<file path="config.mk">
export PLATFORM = asap7
export DESIGN_NAME = oai21_toggle_sequencer
export DESIGN_NICKNAME = d
export VERILOG_FILES = /design/src/rtl/oai21_toggle_sequencer.sv
export SDC_FILE = /design/constraint.sdc
export NUM_CORES = 1
export LEC_CHECK = 0
export ABC_AREA = 1
export BUFFER_PORTS_ARGS = -buffer_cell BUFx2_ASAP7_75t_R
export CAP_MARGIN = 10
export CORE_MARGIN = 0.5
export CORE_UTILIZATION = 60
export CORNER = WC
export CTS_CLUSTER_DIAMETER = 5
export DETAILED_ROUTE_END_ITERATION = 10
export PLACE_DENSITY_LB_ADDON = 0.05
export SLEW_MARGIN = 20
export SYNTH_ARGS = -nofsm -noshare
export SYNTH_HDL_FRONTEND = slang
export SYNTH_SLANG_ARGS = --single-unit
</file>
<file path="constraint.sdc">
# times in ps, capacitances in fF
create_clock -name CLK -period 605 [get_ports CLK]
set_input_delay 60.5 -clock CLK [delete_from_list [all_inputs] [get_ports CLK]]
set_output_delay 60.5 -clock CLK [all_outputs]
set_load 2 [all_outputs]
</file>
<file path="src/rtl/oai21_toggle_sequencer.sv">
// oai21_toggle_sequencer: walks one OAI21 cell through Gray-coded input
// vectors, checks sampled QN and counts QN toggles and mismatches.
module oai21_toggle_sequencer #(
  parameter int DWELL_CYCLES = 4,
  parameter int REPS         = 16,
  parameter int CNT_W        = 16
) (
  input  logic             CLK,
  input  logic             RSTB,
  input  logic             START,
  input  logic             ABORT,
  input  logic             QN_OBS,
  output logic             IN1,
  output logic             IN2,
  output logic             IN3,
  output logic             BUSY,
  output logic             DONE,
  output logic             ERR,
  output logic [CNT_W-1:0] TOGGLE_CNT,
  output logic [CNT_W-1:0] ERR_CNT,
  output logic [2:0]       FIRST_ERR_VEC
);

  localparam int DW_W = $clog2(DWELL_CYCLES + 1);
  localparam int RP_W = $clog2(REPS + 1);
  localparam logic [DW_W-1:0] DW_LAST = DW_W'(DWELL_CYCLES - 1);
  localparam logic [RP_W-1:0] RP_LAST = RP_W'(REPS - 1);

  typedef enum logic [1:0] {
    IDLE,
    RUN,
    FIN
  } state_t;

  state_t           state, state_n;
  logic [2:0]       vec, vec_n;
  logic [2:0]       step, step_n;
  logic [DW_W-1:0]  dwell, dwell_n;
  logic [RP_W-1:0]  rep, rep_n;
  logic             prev_valid, prev_valid_n;
  logic             prev_qn, prev_qn_n;
  logic             err, err_n;
  logic [CNT_W-1:0] tog_cnt, tog_cnt_n;
  logic [CNT_W-1:0] err_cnt, err_cnt_n;
  logic [2:0]       first_vec, first_vec_n;

  logic       expected;
  logic       sample;
  logic       last;
  logic [2:0] step_inc;
  logic [2:0] gray_next;

  assign expected  = ~((vec[0] | vec[1]) & vec[2]);
  assign sample    = (dwell == DW_LAST);
  assign last      = sample && (step == 3'd7) && (rep == RP_LAST);
  assign step_inc  = step + 3'd1;
  assign gray_next = step_inc ^ (step_inc >> 1);

  // State and result registers; reset returns everything to zero.
  always_ff @(posedge CLK or negedge RSTB) begin
    if (!RSTB) begin
      state      <= IDLE;
      vec        <= '0;
      step       <= '0;
      dwell      <= '0;
      rep        <= '0;
      prev_valid <= 1'b0;
      prev_qn    <= 1'b0;
      err        <= 1'b0;
      tog_cnt    <= '0;
      err_cnt    <= '0;
      first_vec  <= '0;
    end else begin
      state      <= state_n;
      vec        <= vec_n;
      step       <= step_n;
      dwell      <= dwell_n;
      rep        <= rep_n;
      prev_valid <= prev_valid_n;
      prev_qn    <= prev_qn_n;
      err        <= err_n;
      tog_cnt    <= tog_cnt_n;
      err_cnt    <= err_cnt_n;
      first_vec  <= first_vec_n;
    end
  end

  // Next-state, vector sequencing, sampling and saturating counters.
  always_comb begin
    state_n      = state;
    vec_n        = vec;
    step_n       = step;
    dwell_n      = dwell;
    rep_n        = rep;
    prev_valid_n = prev_valid;
    prev_qn_n    = prev_qn;
    err_n        = err;
    tog_cnt_n    = tog_cnt;
    err_cnt_n    = err_cnt;
    first_vec_n  = first_vec;
    unique case (state)
      IDLE: begin
        if (START) begin
          state_n      = RUN;
          vec_n        = '0;
          step_n       = '0;
          dwell_n      = '0;
          rep_n        = '0;
          prev_valid_n = 1'b0;
          err_n        = 1'b0;
          tog_cnt_n    = '0;
          err_cnt_n    = '0;
          first_vec_n  = '0;
        end
      end
      RUN: begin
        unique case (1'b1)
          ABORT: begin
            state_n = IDLE;
            vec_n   = '0;
            step_n  = '0;
            dwell_n = '0;
            rep_n   = '0;
          end
          sample: begin
            if (QN_OBS != expected) begin
              err_n = 1'b1;
              if (!err) first_vec_n = vec;
              if (err_cnt != '1) err_cnt_n = err_cnt + 1'b1;
            end
            if (prev_valid && (QN_OBS != prev_qn)
                && (tog_cnt != '1))
              tog_cnt_n = tog_cnt + 1'b1;
            prev_qn_n    = QN_OBS;
            prev_valid_n = 1'b1;
            dwell_n      = '0;
            if (last) begin
              state_n = FIN;
              vec_n   = '0;
              step_n  = '0;
              rep_n   = '0;
            end else begin
              vec_n  = gray_next;
              step_n = step_inc;
              if (step == 3'd7) rep_n = rep + 1'b1;
            end
          end
          default: dwell_n = dwell + 1'b1;
        endcase
      end
      FIN:     state_n = IDLE;
      default: state_n = IDLE;
    endcase
  end

  assign {IN3, IN2, IN1} = vec;
  assign BUSY            = (state == RUN);
  assign DONE            = (state == FIN);
  assign ERR             = err;
  assign TOGGLE_CNT      = tog_cnt;
  assign ERR_CNT         = err_cnt;
  assign FIRST_ERR_VEC   = first_vec;

endmodule

</file>
<file path="asap7_excerpts/config.mk">
# Some lines of asap7/config.mk
# A value set with ?= is a default, which the design's own settings replace.
export DONT_USE_CELLS          = *x1p*_ASAP7* *xp*_ASAP7*
export DONT_USE_CELLS          += SDF* ICG*
export IO_PLACER_H             ?= M4
export IO_PLACER_V             ?= M5
export PLACE_DENSITY ?= 0.60
export MIN_ROUTING_LAYER       ?= M2
export MIN_CLK_ROUTING_LAYER   ?= M4
export MAX_ROUTING_LAYER       ?= M7
</file>
<file path="asap7_excerpts/tech.lef">
# Some lines of asap7/lef/asap7_tech_1x_201209.lef
LAYER M1
  TYPE ROUTING ;
  DIRECTION VERTICAL ;
  PITCH 0.036 ;
  WIDTH 0.018 ;
END M1
LAYER M2
  TYPE ROUTING ;
  DIRECTION HORIZONTAL ;
  WIDTH 0.018 ;
  PITCH 0.045 0.036 ;
END M2
LAYER M3
  TYPE ROUTING ;
  DIRECTION VERTICAL ;
  PITCH 0.036 ;
  WIDTH 0.018 ;
END M3
LAYER M4
  TYPE ROUTING ;
  DIRECTION HORIZONTAL ;
  PITCH 0.048 ;
  WIDTH 0.024 ;
END M4
LAYER M5
  TYPE ROUTING ;
  DIRECTION VERTICAL ;
  PITCH 0.048 ;
  WIDTH 0.024 ;
END M5
LAYER M6
  TYPE ROUTING ;
  DIRECTION HORIZONTAL ;
  PITCH 0.064 ;
  WIDTH 0.032 ;
END M6
LAYER M7
  TYPE ROUTING ;
  DIRECTION VERTICAL ;
  PITCH 0.064 ;
  WIDTH 0.032 ;
  TYPE ROUTING ;
  DIRECTION VERTICAL ;
END M7
# Some lines of asap7/lef/asap7sc7p5t_28_R_1x_220121a.lef
SITE asap7sc7p5t
  CLASS CORE ;
  SIZE 0.054 BY 0.270 ;
END asap7sc7p5t
</file>
<file path="asap7_excerpts/setRC.tcl">
# Some lines of asap7/setRC.tcl
# Resistance in kohm and capacitance in fF, per um of wire. Final timing uses extracted values instead.
set_layer_rc -layer M2 -resistance 4.62311E-02 -capacitance 1.84542E-01
set_layer_rc -layer M3 -resistance 3.63251E-02 -capacitance 1.53955E-01
set_layer_rc -layer M4 -resistance 2.03083E-02 -capacitance 1.89434E-01
set_layer_rc -layer M5 -resistance 1.93005E-02 -capacitance 1.71593E-01
set_layer_rc -layer M6 -resistance 1.18619E-02 -capacitance 1.76146E-01
set_layer_rc -layer M7 -resistance 1.25311E-02 -capacitance 1.47030E-01
set_wire_rc -signal -resistance 3.23151E-02 -capacitance 1.73323E-01
set_wire_rc -clock -resistance 5.13971E-02 -capacitance 1.44549E-01
</file>
<file path="asap7_excerpts/cells.lib">
/* Excerpt of the cell library that the flow read, with its values unchanged. It holds, for a
   selection of cell families, the type with the most instances after synthesis (run 1). Some cells
   of the worst setup path after synthesis (run 1) are included. Some of that path's arcs have their
   delay table, with only the index points near the path's slews and loads. Units and nominal
   conditions, the same in each file, are given once. Other cells, attributes and tables are
   omitted. */
/* asap7/lib/NLDM/asap7sc7p5t_INVBUF_RVT_SS_nldm_220122.lib.gz */
library (asap7sc7p5t_INVBUF_RVT_SS_nldm_211120) {
  delay_model : table_lookup;
  capacitive_load_unit (1,ff);
  leakage_power_unit : "1pW";
  time_unit : "1ps";
  voltage_unit : "1V";
  nom_temperature : 100;
  nom_voltage : 0.63;
  operating_conditions (PVT_0P63V_100C) {
    process : 1;
    temperature : 100;
    voltage : 0.63;
  }
  lu_table_template (delay_template_7x7_x1) {
    variable_1 : input_net_transition;
    variable_2 : total_output_net_capacitance;
  }
  cell (BUFx12f_ASAP7_75t_R) {
    area : 0.26244;
    pin (Y) {
      direction : output;
      function : "A";
      timing () {
        related_pin : "A";
        timing_sense : positive_unate;
        timing_type : combinational;
        cell_fall (delay_template_7x7_x1) {
          index_1 ("10, 20, 40");
          index_2 ("5.76, 11.52, 23.04");
          values ( \
            "25.4986, 28.969, 34.8363", \
            "29.0593, 32.5401, 38.3437", \
            "35.9052, 39.4659, 45.3064" \
          );
        }
      }
    }
    pin (A) {
      direction : input;
      capacitance : 2.17579;
    }
  }
  cell (INVx1_ASAP7_75t_R) {
    area : 0.04374;
    leakage_power () {
      value : 707.158;
    }
    pin (Y) {
      direction : output;
      function : "!A";
    }
    pin (A) {
      direction : input;
      capacitance : 0.578766;
    }
  }
  cell (INVx2_ASAP7_75t_R) {
    area : 0.05832;
    pin (Y) {
      direction : output;
      function : "!A";
      timing () {
        related_pin : "A";
        timing_sense : negative_unate;
        timing_type : combinational;
        cell_fall (delay_template_7x7_x1) {
          index_1 ("40, 80, 160");
          index_2 ("1.44, 2.88, 5.76, 11.52, 23.04");
          values ( \
            "17.0873, 22.8326, 31.5101, 45.5291, 73.4547", \
            "23.0666, 31.2309, 43.3065, 60.842, 88.9141", \
            "31.041, 42.288, 59.2652, 84.1483, 119.386" \
          );
        }
      }
    }
    pin (A) {
      direction : input;
      capacitance : 1.10936;
    }
  }
}
/* asap7/lib/NLDM/asap7sc7p5t_OA_RVT_SS_nldm_211120.lib.gz */
library (asap7sc7p5t_OA_RVT_SS_nldm_211120) {
  lu_table_template (delay_template_7x7_x1) {
    variable_1 : input_net_transition;
    variable_2 : total_output_net_capacitance;
  }
  cell (OAI21x1_ASAP7_75t_R) {
    area : 0.11664;
    leakage_power () {
      value : 1909.21;
    }
    pin (Y) {
      direction : output;
      function : "(!A1 * !A2) + (!B)";
      timing () {
        related_pin : "A2";
        timing_sense : negative_unate;
        timing_type : combinational;
        cell_rise (delay_template_7x7_x1) {
          index_1 ("5, 10, 20, 40");
          index_2 ("0.72, 1.44, 2.88");
          values ( \
            "15.0176, 19.6374, 28.8024", \
            "16.3733, 20.9956, 30.1969", \
            "18.913, 23.5581, 32.7193", \
            "23.016, 28.2691, 37.8724" \
          );
        }
      }
    }
    pin (A1) {
      direction : input;
      capacitance : 1.02824;
    }
    pin (A2) {
      direction : input;
      capacitance : 0.874367;
    }
    pin (B) {
      direction : input;
      capacitance : 1.16756;
    }
  }
}
/* asap7/lib/NLDM/asap7sc7p5t_SEQ_RVT_SS_nldm_220123.lib */
library (asap7sc7p5t_SEQ_RVT_SS_nldm_220123) {
  lu_table_template (delay_template_7x7) {
    variable_1 : input_net_transition;
    variable_2 : total_output_net_capacitance;
  }
  cell (DFFASRHQNx1_ASAP7_75t_R) {
    area : 0.37908;
    leakage_power () {
      value : 4004.39;
    }
    pin (QN) {
      direction : output;
      function : "IQN";
      timing () {
        related_pin : "CLK";
        timing_sense : non_unate;
        timing_type : rising_edge;
        cell_fall (delay_template_7x7) {
          index_1 ("5, 10");
          index_2 ("2.88, 5.76");
          values ( \
            "103.894, 124.444", \
            "105.75, 126.286" \
          );
        }
      }
    }
    pin (CLK) {
      direction : input;
      capacitance : 0.433982;
    }
    pin (D) {
      direction : input;
      capacitance : 0.527811;
    }
    pin (RESETN) {
      direction : input;
      capacitance : 0.704025;
    }
    pin (SETN) {
      direction : input;
      capacitance : 1.02641;
    }
    ff (IQN,IQNN) {
      clear : "!SETN";
      clocked_on : "CLK";
      next_state : "!D";
      preset : "!RESETN";
    }
  }
}
/* asap7/lib/NLDM/asap7sc7p5t_SIMPLE_RVT_SS_nldm_211120.lib.gz */
library (asap7sc7p5t_SIMPLE_RVT_SS_nldm_211120) {
  lu_table_template (delay_template_7x7_x1) {
    variable_1 : input_net_transition;
    variable_2 : total_output_net_capacitance;
  }
  cell (NAND2x1_ASAP7_75t_R) {
    area : 0.08748;
    leakage_power () {
      value : 1019.9;
    }
    pin (Y) {
      direction : output;
      function : "(!A) + (!B)";
    }
    pin (A) {
      direction : input;
      capacitance : 0.924899;
    }
    pin (B) {
      direction : input;
      capacitance : 0.924444;
    }
  }
  cell (NOR2x1_ASAP7_75t_R) {
    area : 0.08748;
    leakage_power () {
      value : 1352.53;
    }
    pin (Y) {
      direction : output;
      function : "(!A * !B)";
    }
    pin (A) {
      direction : input;
      capacitance : 0.940205;
    }
    pin (B) {
      direction : input;
      capacitance : 0.955654;
    }
  }
  cell (NOR2x2_ASAP7_75t_R) {
    area : 0.1458;
    pin (Y) {
      direction : output;
      function : "(!A * !B)";
      timing () {
        related_pin : "A";
        timing_sense : negative_unate;
        timing_type : combinational;
        cell_rise (delay_template_7x7_x1) {
          index_1 ("40, 80");
          index_2 ("1.44, 2.88");
          values ( \
            "21.93, 27.5243", \
            "26.4577, 33.5723" \
          );
        }
      }
    }
    pin (A) {
      direction : input;
      capacitance : 1.81013;
    }
    pin (B) {
      direction : input;
      capacitance : 1.92722;
    }
  }
}
</file>
Cells and area after synthesis (run 1), for the excerpt's cell types
{ "synth_cell_usage": {"columns": ["cell", "n", "total_area_um2"], "rows": [
  ["OAI21x1", 88, 10.264],
  ["INVx1", 59, 2.581],
  ["DFFASRHQNx1", 53, 20.091],
  ["NOR2x1", 41, 3.587],
  ["NAND2x1", 37, 3.237],
  ["NOR2x2", 6, 0.875],
  ["INVx2", 3, 0.175],
  ["BUFx12f", 1, 0.262],
  ["other types (22)", 118, 12.860],
  ["total", 406, 53.931]
]} }

Worst setup path after synthesis (run 1), arc by arc
OpenSTA, ideal clock, no wires.
{ "synth_path_start": {"kind": "register to register", "launch_clk_at_ps": 0.0} }
{ "synth_arcs": {"columns": ["cell", "arc", "edges", "input_slew_ps", "load_cap_fF", "arc_delay_ps"], "rows": [
  ["DFFASRHQNx1", "CLK->QN", "rise->fall", 0.0, 4.85, 116.1],
  ["NAND2x2", "A->Y", "fall->rise", 78.5, 2.16, 39.6],
  ["INVx2", "A->Y", "rise->fall", 43.0, 1.14, 16.3],
  ["BUFx3", "A->Y", "fall->fall", 16.2, 8.22, 42.0],
  ["AOI21x1", "A1->Y", "fall->rise", 34.3, 3.91, 42.3],
  ["INVx2", "A->Y", "rise->fall", 71.6, 8.51, 48.9],
  ["NOR2x2", "A->Y", "fall->rise", 55.8, 1.64, 24.6],
  ["INVx3", "A->Y", "rise->fall", 35.9, 7.27, 27.4],
  ["BUFx12f", "A->Y", "fall->fall", 31.2, 8.87, 34.8],
  ["OAI21x1", "A2->Y", "fall->rise", 15.9, 0.53, 16.6]
]} }
{ "synth_capture": {"arrival_ps": 408.6, "t_required_ps": 567.4, "slack_ps": 158.8} }

==> results.yml, run 1 <==
status:
  status: "finished, final reports clean"
min_path:
  hp-start: "ABORT"
  hp-class: "in2reg"
  holdPathEnd: "dwell[0]"
  holdPathStages: 4
critical_path:
  rr_startpoint: "state[1]"
  worst_setup_path_end_kind: "flop"
  regToRegSetupSlack_ps: 46
  worstPathArrival_ps: 615
  startpoint_type: "flop"
  r2r_cells: 7
  required_ps: 661
  critPathKind: "reg2reg"
  r2r-end: "ERR_CNT[6]"
  path_max_fanout: 11
drt:
  totalWireLength_um: 942
  ant_nets: 0
  drtIter0Drc: 85
  dr.pass1.iters: 2
  wl_m3_um: 498
  dr_wl_m4_um: 83
  drc_errors: 0
  vias: 3798
  wl_m2_um: 336
  via_per_inst: 6.55
  wl_per_cell_um: 1.62
synth:
  postSynthAreaPerCell_sq_um: 0.133
  syn_area_sq_um: 53.9
  ys_seq_elements: 53
  yosysUniqueCellTypes: 30
  async_flop_share_pct: 100
  ys.flop_type: "DFFASRHQNx1"
  seq_area_frac_synth_pct: 37.3
  yosys_warnings: 1
  synthCells: 406
global_route:
  grt_max_degree: 37
  track_usage_pct: 10.9
  grt_pass1_vias: 3525
  grt_pass1_wl_um: 1580
  grt_overflow_total: 0
power:
  p_int_w: 0.000111
  ir_drop_mv: 1.71
  switching_share_pct: 54.8
  p_leak_nw: 660
  p_switching_w: 0.000135
  powerDensity_mw_per_mm2: 3980
  clkPwrFrac_pct: 14.6
  power.share.sequential_pct: 30.6
  comb_power_share_pct: 54.8
floorplanning:
  die_width_um: 10.5
  start_util_pct: 62.5
  rows: 34
  fp.coreArea_sq_um: 86.3
  die_h_um: 10.5
  num_io_pins: 46
  die_area_sq_um: 110
sta:
  tightest_slew_ps: 190
  fin_crit_ps: 559
  setup_ws_ps: 45.9
  hold_viol_final: 0
  rsz0062_at_grt: "false"
  finalSetupTns_ps: 0
  fmax_mhz: 1790
  slew_headroom_pct: 40.5
  final_max_slew_viol_count: 0
  fin_crit_sh_pct: 92.4
  setup_viol: 0
  clock_skew_ps: 9.47
job:
  cap_violations: 0
clocking:
  cts.path.max_buffers: 2
  clock_latency_ps: 89
  cts_buffers: 5
  clkTransAtPathRegs_ps: 76
  ctsResizeCount: 0
  cts_sinks: 53
  h-tree-depth: 2
  cts_tree: "done"
  root_buffer: "BUFx2"
final_layout:
  drive_gt1_share_pct: 22.5
  num_antenna_cells: 0
  area_delta_synth_final_pct: 15.1
  nets: 516
  fin_area_sq_um: 62.1
place:
  io_buffers: 45
  gp_congestion: 0.563
  place_area_sq_um: 60.8
  dp_worst_setup_slack_ps: 59.3
  detailedPlacementHpwl_um: 729
[power groups by stage]
stage | registers, W | clock network (W) | logic (W)
floorplan | 0.0000764 | 0 | 0.000122
global placement | 0.0000772 | 0 | 0.000133
detailed placement | 0.0000774 | 0 | 0.000134
CTS | 0.0000756 | 0.0000364 | 0.000134
global route | 0.0000763 | 0.0000386 | 0.000142
finish | 0.0000756 | 0.0000361 | 0.000135
[critical path, stage by stage, from the launching register on]
cell         delay (ps)
DFFASRHQNx1         143
NAND2x2              69
INVx2                51
AOI21x1              50
OAI21x1              64
AOI21x1              30
INVx1                75
OAI21x1              38
[what timing repair did]
action	in CTS	in global routing
setup buffers	0	0
hold endpoints to repair	1	7
setup endpoints to repair	0	0
hold buffers	1	3
[per-layer routing]
metal  track usage (%)  share of wire, %
M3                22.7                53
M7                   0                 0
M4                2.72               8.8
M2                25.2                36
M5                2.63               2.5
M6                   0                 0
[state kept, by name (all words and copies together) (netlist names)]
register       cells
prev_valid         1
prev_qn            1
FIRST_ERR_VEC      3
state              2
vec                3
dwell              3
TOGGLE_CNT        16
step               2
ERR                1
ERR_CNT           16
rep                5
[cells in the final DEF (no fill, tap or decap), types with 3 or more instances in the layout]
cell	Yosys	routed
DFFASRHQNx1	53	53
AND2x2	15	15
OAI21x1	88	88
AND3x1	7	7
INVx1	59	59
OA21x2	3	3
OR2x2	4	4
AO21x1	25	25
NAND3x1	8	8
BUFx2	3	62
INVx2	3	3
AO22x1	3	3
NOR2x1	41	41
TIEHIx1	1	53
OR3x1	4	4
NAND2x1	37	37
XOR2x2	12	12
NAND2x2	3	3
AOI21x1	14	14
NOR2x2	6	6
[Yosys cell counts (3+ instances only)]
cell type | n | share of area (%)
OR3x1 | 4 | 0.65
AOI21x1 | 14 | 3.0
DFFASRHQNx1 | 53 | 37
AO22x1 | 3 | 0.73
NAND2x2 | 3 | 0.81
NAND2x1 | 37 | 6.0
AO21x1 | 25 | 4.1
OAI21x1 | 88 | 19
BUFx3 | 8 | 1.3
BUFx2 | 3 | 0.41
NOR2x1 | 41 | 6.7
NAND3x1 | 8 | 2.4
NOR2x2 | 6 | 1.6
AND2x2 | 15 | 2.4
OA21x2 | 3 | 0.57
OR2x2 | 4 | 0.65
INVx1 | 59 | 4.8
AND3x1 | 7 | 1.1
INVx2 | 3 | 0.32
XOR2x2 | 12 | 3.6
[worst max-delay path by stage]
| stage | from | to | slack [ps] | cells past startpoint |
|---|---|---|---|---|
| floorplan | state[1] | TOGGLE_CNT[9] | 159 | 9 |
| global placement | state[1] | ERR_CNT[6] | 76 | 7 |
| detailed placement | state[1] | ERR_CNT[6] | 59 | 7 |
| CTS | state[1] | ERR_CNT[6] | 43 | 7 |
| global route | state[1] | ERR_CNT[6] | 14 | 7 |
| finish | state[1] | ERR_CNT[6] | 46 | 7 |
[cells by family (layout without fill, tap and decap cells)]
logic type / after synthesis / after routing / share of synthesized area, %
compound gates: 135 / 135 / 27.9
simple gates: 129 / 129 / 23.5
buf+inv: 76 / 130 / 7.65
flops: 53 / 53 / 37.3
xor+xnor: 12 / 12 / 3.57
other cells: 1 / 53 / 0.0811
[per-stage QoR]
step,util (%),total power (W),std cells,hold slack (ps)
6_report,72.0,0.000247,580,11.2
5_1_grt,72.0,0.000257,580,2.10
4_1_cts,71.2,0.000246,575,7.00
3_5_place_dp,70.5,0.000212,566,81.0
3_3_place_gp,70.5,0.000210,566,80.5
2_1_floorplan,-,0.000198,458,32.3
[final cells by class]
| cell class | instances | area (sq um) |
|---|---|---|
| clock buffers | 6 | 0.437 |
| inverters | 63 | 2.83 |
| fillers | 490 | 24.2 |
| flip-flops and latches | 53 | 20.1 |
| well taps | 68 | 1.98 |
| clock inverters | 2 | 0.175 |
| repair buffers | 59 | 4.58 |
| tie cells | 53 | 2.32 |
| multi-input cells | 276 | 29.7 |
(Power assumes the default switching activity.)
==> inputs of run 2 (changes only) <==
--- a/config.mk
+++ b/config.mk
@@ -12,8 +12,9 @@
 export CORE_UTILIZATION = 60
 export CORNER = WC
 export CTS_CLUSTER_DIAMETER = 5
+export CTS_CLUSTER_SIZE = 30
 export DETAILED_ROUTE_END_ITERATION = 10
-export PLACE_DENSITY_LB_ADDON = 0.05
+export PLACE_DENSITY = 0.82
 export SLEW_MARGIN = 20
 export SYNTH_ARGS = -nofsm -noshare
 export SYNTH_HDL_FRONTEND = slang
==> results.yml, run 2 (same netlist as run 1, synthesis figures left out) <==
job:
  cap_violations: 0
place:
  detailedPlacementHpwl_um: 720
  gp_congestion: 0.532
  io_buffers: 45
clocking:
  cts_setup_buffers: 0
  cts_buffers: 5
  root_buffer: "BUFx2"
  clock_latency_ps: 88
  cts.path.max_buffers: 2
  h-tree-depth: 2
  cts_sinks: 53
  cts_tree: "done"
  clkTransAtPathRegs_ps: 73
floorplanning:
  fp.coreArea_sq_um: 86.3
  die_width_um: 10.5
  rows: 34
  die_h_um: 10.5
  die_area_sq_um: 110
  start_util_pct: 62.5
  num_io_pins: 46
sta:
  tightest_slew_ps: 190
  slew_headroom_pct: 40.7
  clock_skew_ps: 9.76
  finalSetupTns_ps: 0
  final_max_slew_viol_count: 0
  fin_crit_ps: 540
  setup_viol: 0
  fin_crit_sh_pct: 89.2
  hold_viol_final: 0
  rsz0062_at_grt: "false"
  fmax_mhz: 1850
status:
  status: "finished, final reports clean"
critical_path:
  crit_slowest_cell: "DFFASRHQNx1"
  path_max_fanout: 18
  worst_setup_path_end_kind: "primary output"
  crit_buf_inv: 3
  r2r_cells: 7
  required_ps: 545
  worst_path_most_repeated_cell: "BUFx2"
  regToRegSetupSlack_ps: 68
  worstPathArrival_ps: 479
  path_cells: "NAND2x2 > INVx2 > BUFx2 > BUFx2"
  crit_family: "buffers and inverters"
  startpoint_type: "flop"
  critPathKind: "reg2out"
  rr_startpoint: "state[1]"
  max_stage_delay_ps: 142
  r2r-end: "rep[1]"
global_route:
  grt_overflow_total: 0
  grt_pass1_wl_um: 1560
  grt_max_degree: 30
  track_usage_pct: 10.7
  grt_pass1_vias: 3469
final_layout:
  fillers: 500
  fin_util_pct: 71.5
  final_cell_mix: "OAI21x1, INVx1, BUFx2"
  num_antenna_cells: 0
  final_common_cell: "OAI21x1"
  drive_gt1_share_pct: 21.7
  area_delta_synth_final_pct: 14.3
  nets: 511
drt:
  dr.pass1.iters: 3
  via_per_inst: 6.65
  totalWireLength_um: 919
  vias: 3825
  ant_nets: 0
  wl_per_cell_um: 1.60
  drc_errors: 0
  drtIter0Drc: 101
power:
  p_leak_nw: 654
  powerDensity_mw_per_mm2: 4050
  ir_drop_mv: 1.86
min_path:
  hp-class: "in2async"
-- run 2: cell types whose count changed in the layout (fill, tap and decap cells not counted), sizes merged --
cell  delta
BUF      -5
-- run 2: per-layer routing --
layer / wire length (um) / vias to the layer above / track usage (%)
M1: - / 1452 / -
M2: 346 / 2132 / 26.3
M3: 479 / 203 / 21.8
M4: 71 / 38 / 2.10
M5: 22 / 0 / 2.33
M6: 0 / 0 / 0
M7: 0 / - / 0
-- run 2: power breakdown --
group          leakage (nW)  internal (W)  switching, W
clock network          11.1     0.0000134     0.0000258
registers              98.9     0.0000642     0.0000116
logic                   544     0.0000371     0.0000968
total                   654      0.000115      0.000134
-- run 2: worst max-delay path by stage --
stage	startpoint	end	slack, ps	cells after the start
final	state[1]	BUSY	65	4
after CTS	state[1]	BUSY	63	4
after global routing	state[1]	BUSY	43	4
after global placement	state[1]	rep[1]	90	7
after detailed placement	state[1]	rep[1]	75	7
after floorplan	state[1]	TOGGLE_CNT[9]	159	9
-- run 2: worst reg2reg max path: cells and delay by family (launching register included) --
kind / cells / stage delay, ps
DFF: 1 / 142
buffers and inverters: 2 / 119
AOI/OAI and AO/OA: 1 / 27
and+or+nand+nor: 4 / 229
-- run 2: final cells by class --
| type | count | area [sq um] | area share [%] |
|---|---|---|---|
| tap | 68 | 1.98 | 3.22 |
| clock inverter | 2 | 0.146 | 0.237 |
| multi-input combinational | 276 | 29.7 | 48.1 |
| tie | 53 | 2.32 | 3.76 |
| sequential | 53 | 20.1 | 32.6 |
| clock buffer | 6 | 0.569 | 0.923 |
| inverter | 63 | 2.83 | 4.59 |
| timing repair buffer | 54 | 4.02 | 6.53 |
-- run 2: timing repair --
action | 4_1_cts | 5_1_grt
resized for setup | 0 | 0
hold buffers | 2 | 0
hold endpoints to repair | 25 | 0
-- run 2: per-stage QoR --
stage / worst slack (ps) / total power (W) / hold WS, ps / std cells / cell area (sq um)
after floorplan: 159 / 0.000198 / 32.3 / 458 / 56.2
after global placement: 89.8 / 0.000210 / 80.2 / 565 / 60.8
after detailed placement: 75.0 / 0.000212 / 86.2 / 565 / 60.8
after CTS: 63.2 / 0.000251 / 7.08 / 575 / 61.6
after global routing: 43.1 / 0.000260 / 3.78 / 575 / 61.6
final: 65.2 / 0.000250 / 6.94 / 575 / 61.6
==> inputs of run 3 (changes only) <==
--- a/config.mk
+++ b/config.mk
@@ -14,7 +14,9 @@
 export CTS_CLUSTER_DIAMETER = 5
 export CTS_CLUSTER_SIZE = 30
 export DETAILED_ROUTE_END_ITERATION = 10
+export GPL_ROUTABILITY_DRIVEN = 0
 export PLACE_DENSITY = 0.82
+export REMOVE_ABC_BUFFERS = 1
 export SLEW_MARGIN = 20
 export SYNTH_ARGS = -nofsm -noshare
 export SYNTH_HDL_FRONTEND = slang
==> results.yml, run 3 (same netlist as run 1, synthesis figures left out) <==
clocking:
  cts_tree: "done"
  clkTransAtPathRegs_ps: 76
  cts.path.max_buffers: 2
  cts_buffers: 5
  cts_sinks: 53
  root_buffer: "BUFx2"
  ctsResizeCount: 0
  h-tree-depth: 2
  clock_latency_ps: 89
power:
  ir_drop_mv: 1.80
  p_leak_nw: 651
  p_int_w: 0.000114
  comb_power_share_pct: 53.6
  clkPwrFrac_pct: 15.8
  powerDensity_mw_per_mm2: 4040
  switching_share_pct: 54.1
  power.share.sequential_pct: 30.5
  p_switching_w: 0.000135
job:
  cap_violations: 0
sta:
  tightest_slew_ps: 235
  rsz0062_at_grt: "false"
  clock_skew_ps: 11.6
  hold_ws_ps: 0.478
  setup_viol: 0
  setup_ws_ps: 46.6
  hold_viol_final: 0
  fin_crit_sh_pct: 92.3
  finalSetupTns_ps: 0
  fin_crit_ps: 558
  slew_headroom_pct: 26.6
  final_max_slew_viol_count: 0
  fmax_mhz: 1790
floorplanning:
  die_h_um: 10.5
  num_io_pins: 46
  rows: 34
  die_area_sq_um: 110
  fp.coreArea_sq_um: 86.3
  start_util_pct: 62.5
  die_width_um: 10.5
final_layout:
  final_cells: 574
  final_cell_mix: "OAI21x1, INVx1, BUFx2"
  area_delta_synth_final_pct: 14.0
  num_antenna_cells: 0
  fin_util_pct: 71.3
  nets: 510
  drive_gt1_share_pct: 21.5
  final_common_cell: "OAI21x1"
drt:
  dr.pass1.iters: 4
  totalWireLength_um: 923
  vias: 3773
  via_per_inst: 6.57
  drc_errors: 0
  wl_per_cell_um: 1.61
  ant_nets: 0
  drtIter0Drc: 42
global_route:
  gr-usage-m4_pct: 2.10
  m2_usage_pct: 25.9
  grt-busiest-layer: "M2"
  grt_max_degree: 36
  grt_pass1_wl_um: 1560
  track_usage_pct: 10.7
  grt_overflow_total: 0
  m3_usage_pct: 21.9
  grt_pass1_vias: 3512
critical_path:
  required_ps: 545
  critPathKind: "reg2out"
  worstPathArrival_ps: 498
  regToRegSetupSlack_ps: 54
  rr_startpoint: "state[1]"
  r2r_cells: 7
  r2r-end: "FIRST_ERR_VEC[1]"
  startpoint: "state[1]"
  path_max_fanout: 12
  worst_setup_path_end_kind: "primary output"
  startpoint_type: "flop"
place:
  io_buffers: 45
  dp_worst_setup_slack_ps: 68.6
  dp_cells: 565
  detailedPlacementHpwl_um: 714
min_path:
  hp-class: "in2async"
status:
  status: "finished, final reports clean"
## run 3: cell types whose count changed in the layout (fill, tap and decap cells not counted)
cell / change
BUFx6f: -1
BUFx3: +1
BUFx2: -1
## run 3: per-stage QoR
stage / area [sq um] / power (W)
after global placement: 60.7 / 0.000209
final: 61.5 / 0.000249
after detailed placement: 60.7 / 0.000211
after global routing: 61.5 / 0.000258
after floorplan: 54.9 / 0.000183
after CTS: 61.5 / 0.000250
## run 3: worst max path at each step
| stage | slack [ps] | end | cells after the start |
|---|---|---|---|
| global route | 32 | BUSY | 4 |
| floorplan | -56 | ERR_CNT[10] | 7 |
| CTS | 46 | BUSY | 4 |
| detailed placement | 69 | FIRST_ERR_VEC[1] | 7 |
| finish | 47 | BUSY | 4 |
| global placement | 83 | FIRST_ERR_VEC[1] | 7 |
## run 3: layout make-up
type	instances	area [sq um]
Multi-Input combinational cell	276	29.7
Fill cell	495	24.8
Sequential cell	53	20.1
Timing Repair Buffer	53	3.89
Inverter	63	2.83
Tie cell	53	2.32
Tap cell	68	1.98
Clock buffer	6	0.569
Clock inverter	2	0.146
## run 3: metal layers
metal  wire length (um)  vias to the layer above
M7                    0                        -
M6                    0                        0
M5                   22                        0
M2                  339                     2063
M4                   81                       33
M1                    -                     1450
M3                  479                      227
## run 3: power by group through the flow
stage / Sequential [W] / Clock (W) / Combinational, W
final: 0.0000759 / 0.0000394 / 0.000133
after global routing: 0.0000767 / 0.0000420 / 0.000140
after CTS: 0.0000760 / 0.0000402 / 0.000133
after detailed placement: 0.0000777 / 0 / 0.000133
after global placement: 0.0000772 / 0 / 0.000132
after floorplan: 0.0000764 / 0 / 0.000106
## run 3: critical path, stage by stage (launching register included)
cell	delay, ps
DFFASRHQNx1	143
NAND2x2	71
INVx2	57
BUFx2	80
BUFx2	54
## run 3: what timing repair did
item                      CTS  global route
setup buffers               0             0
hold endpoints to repair    1             0
hold buffers                1             0
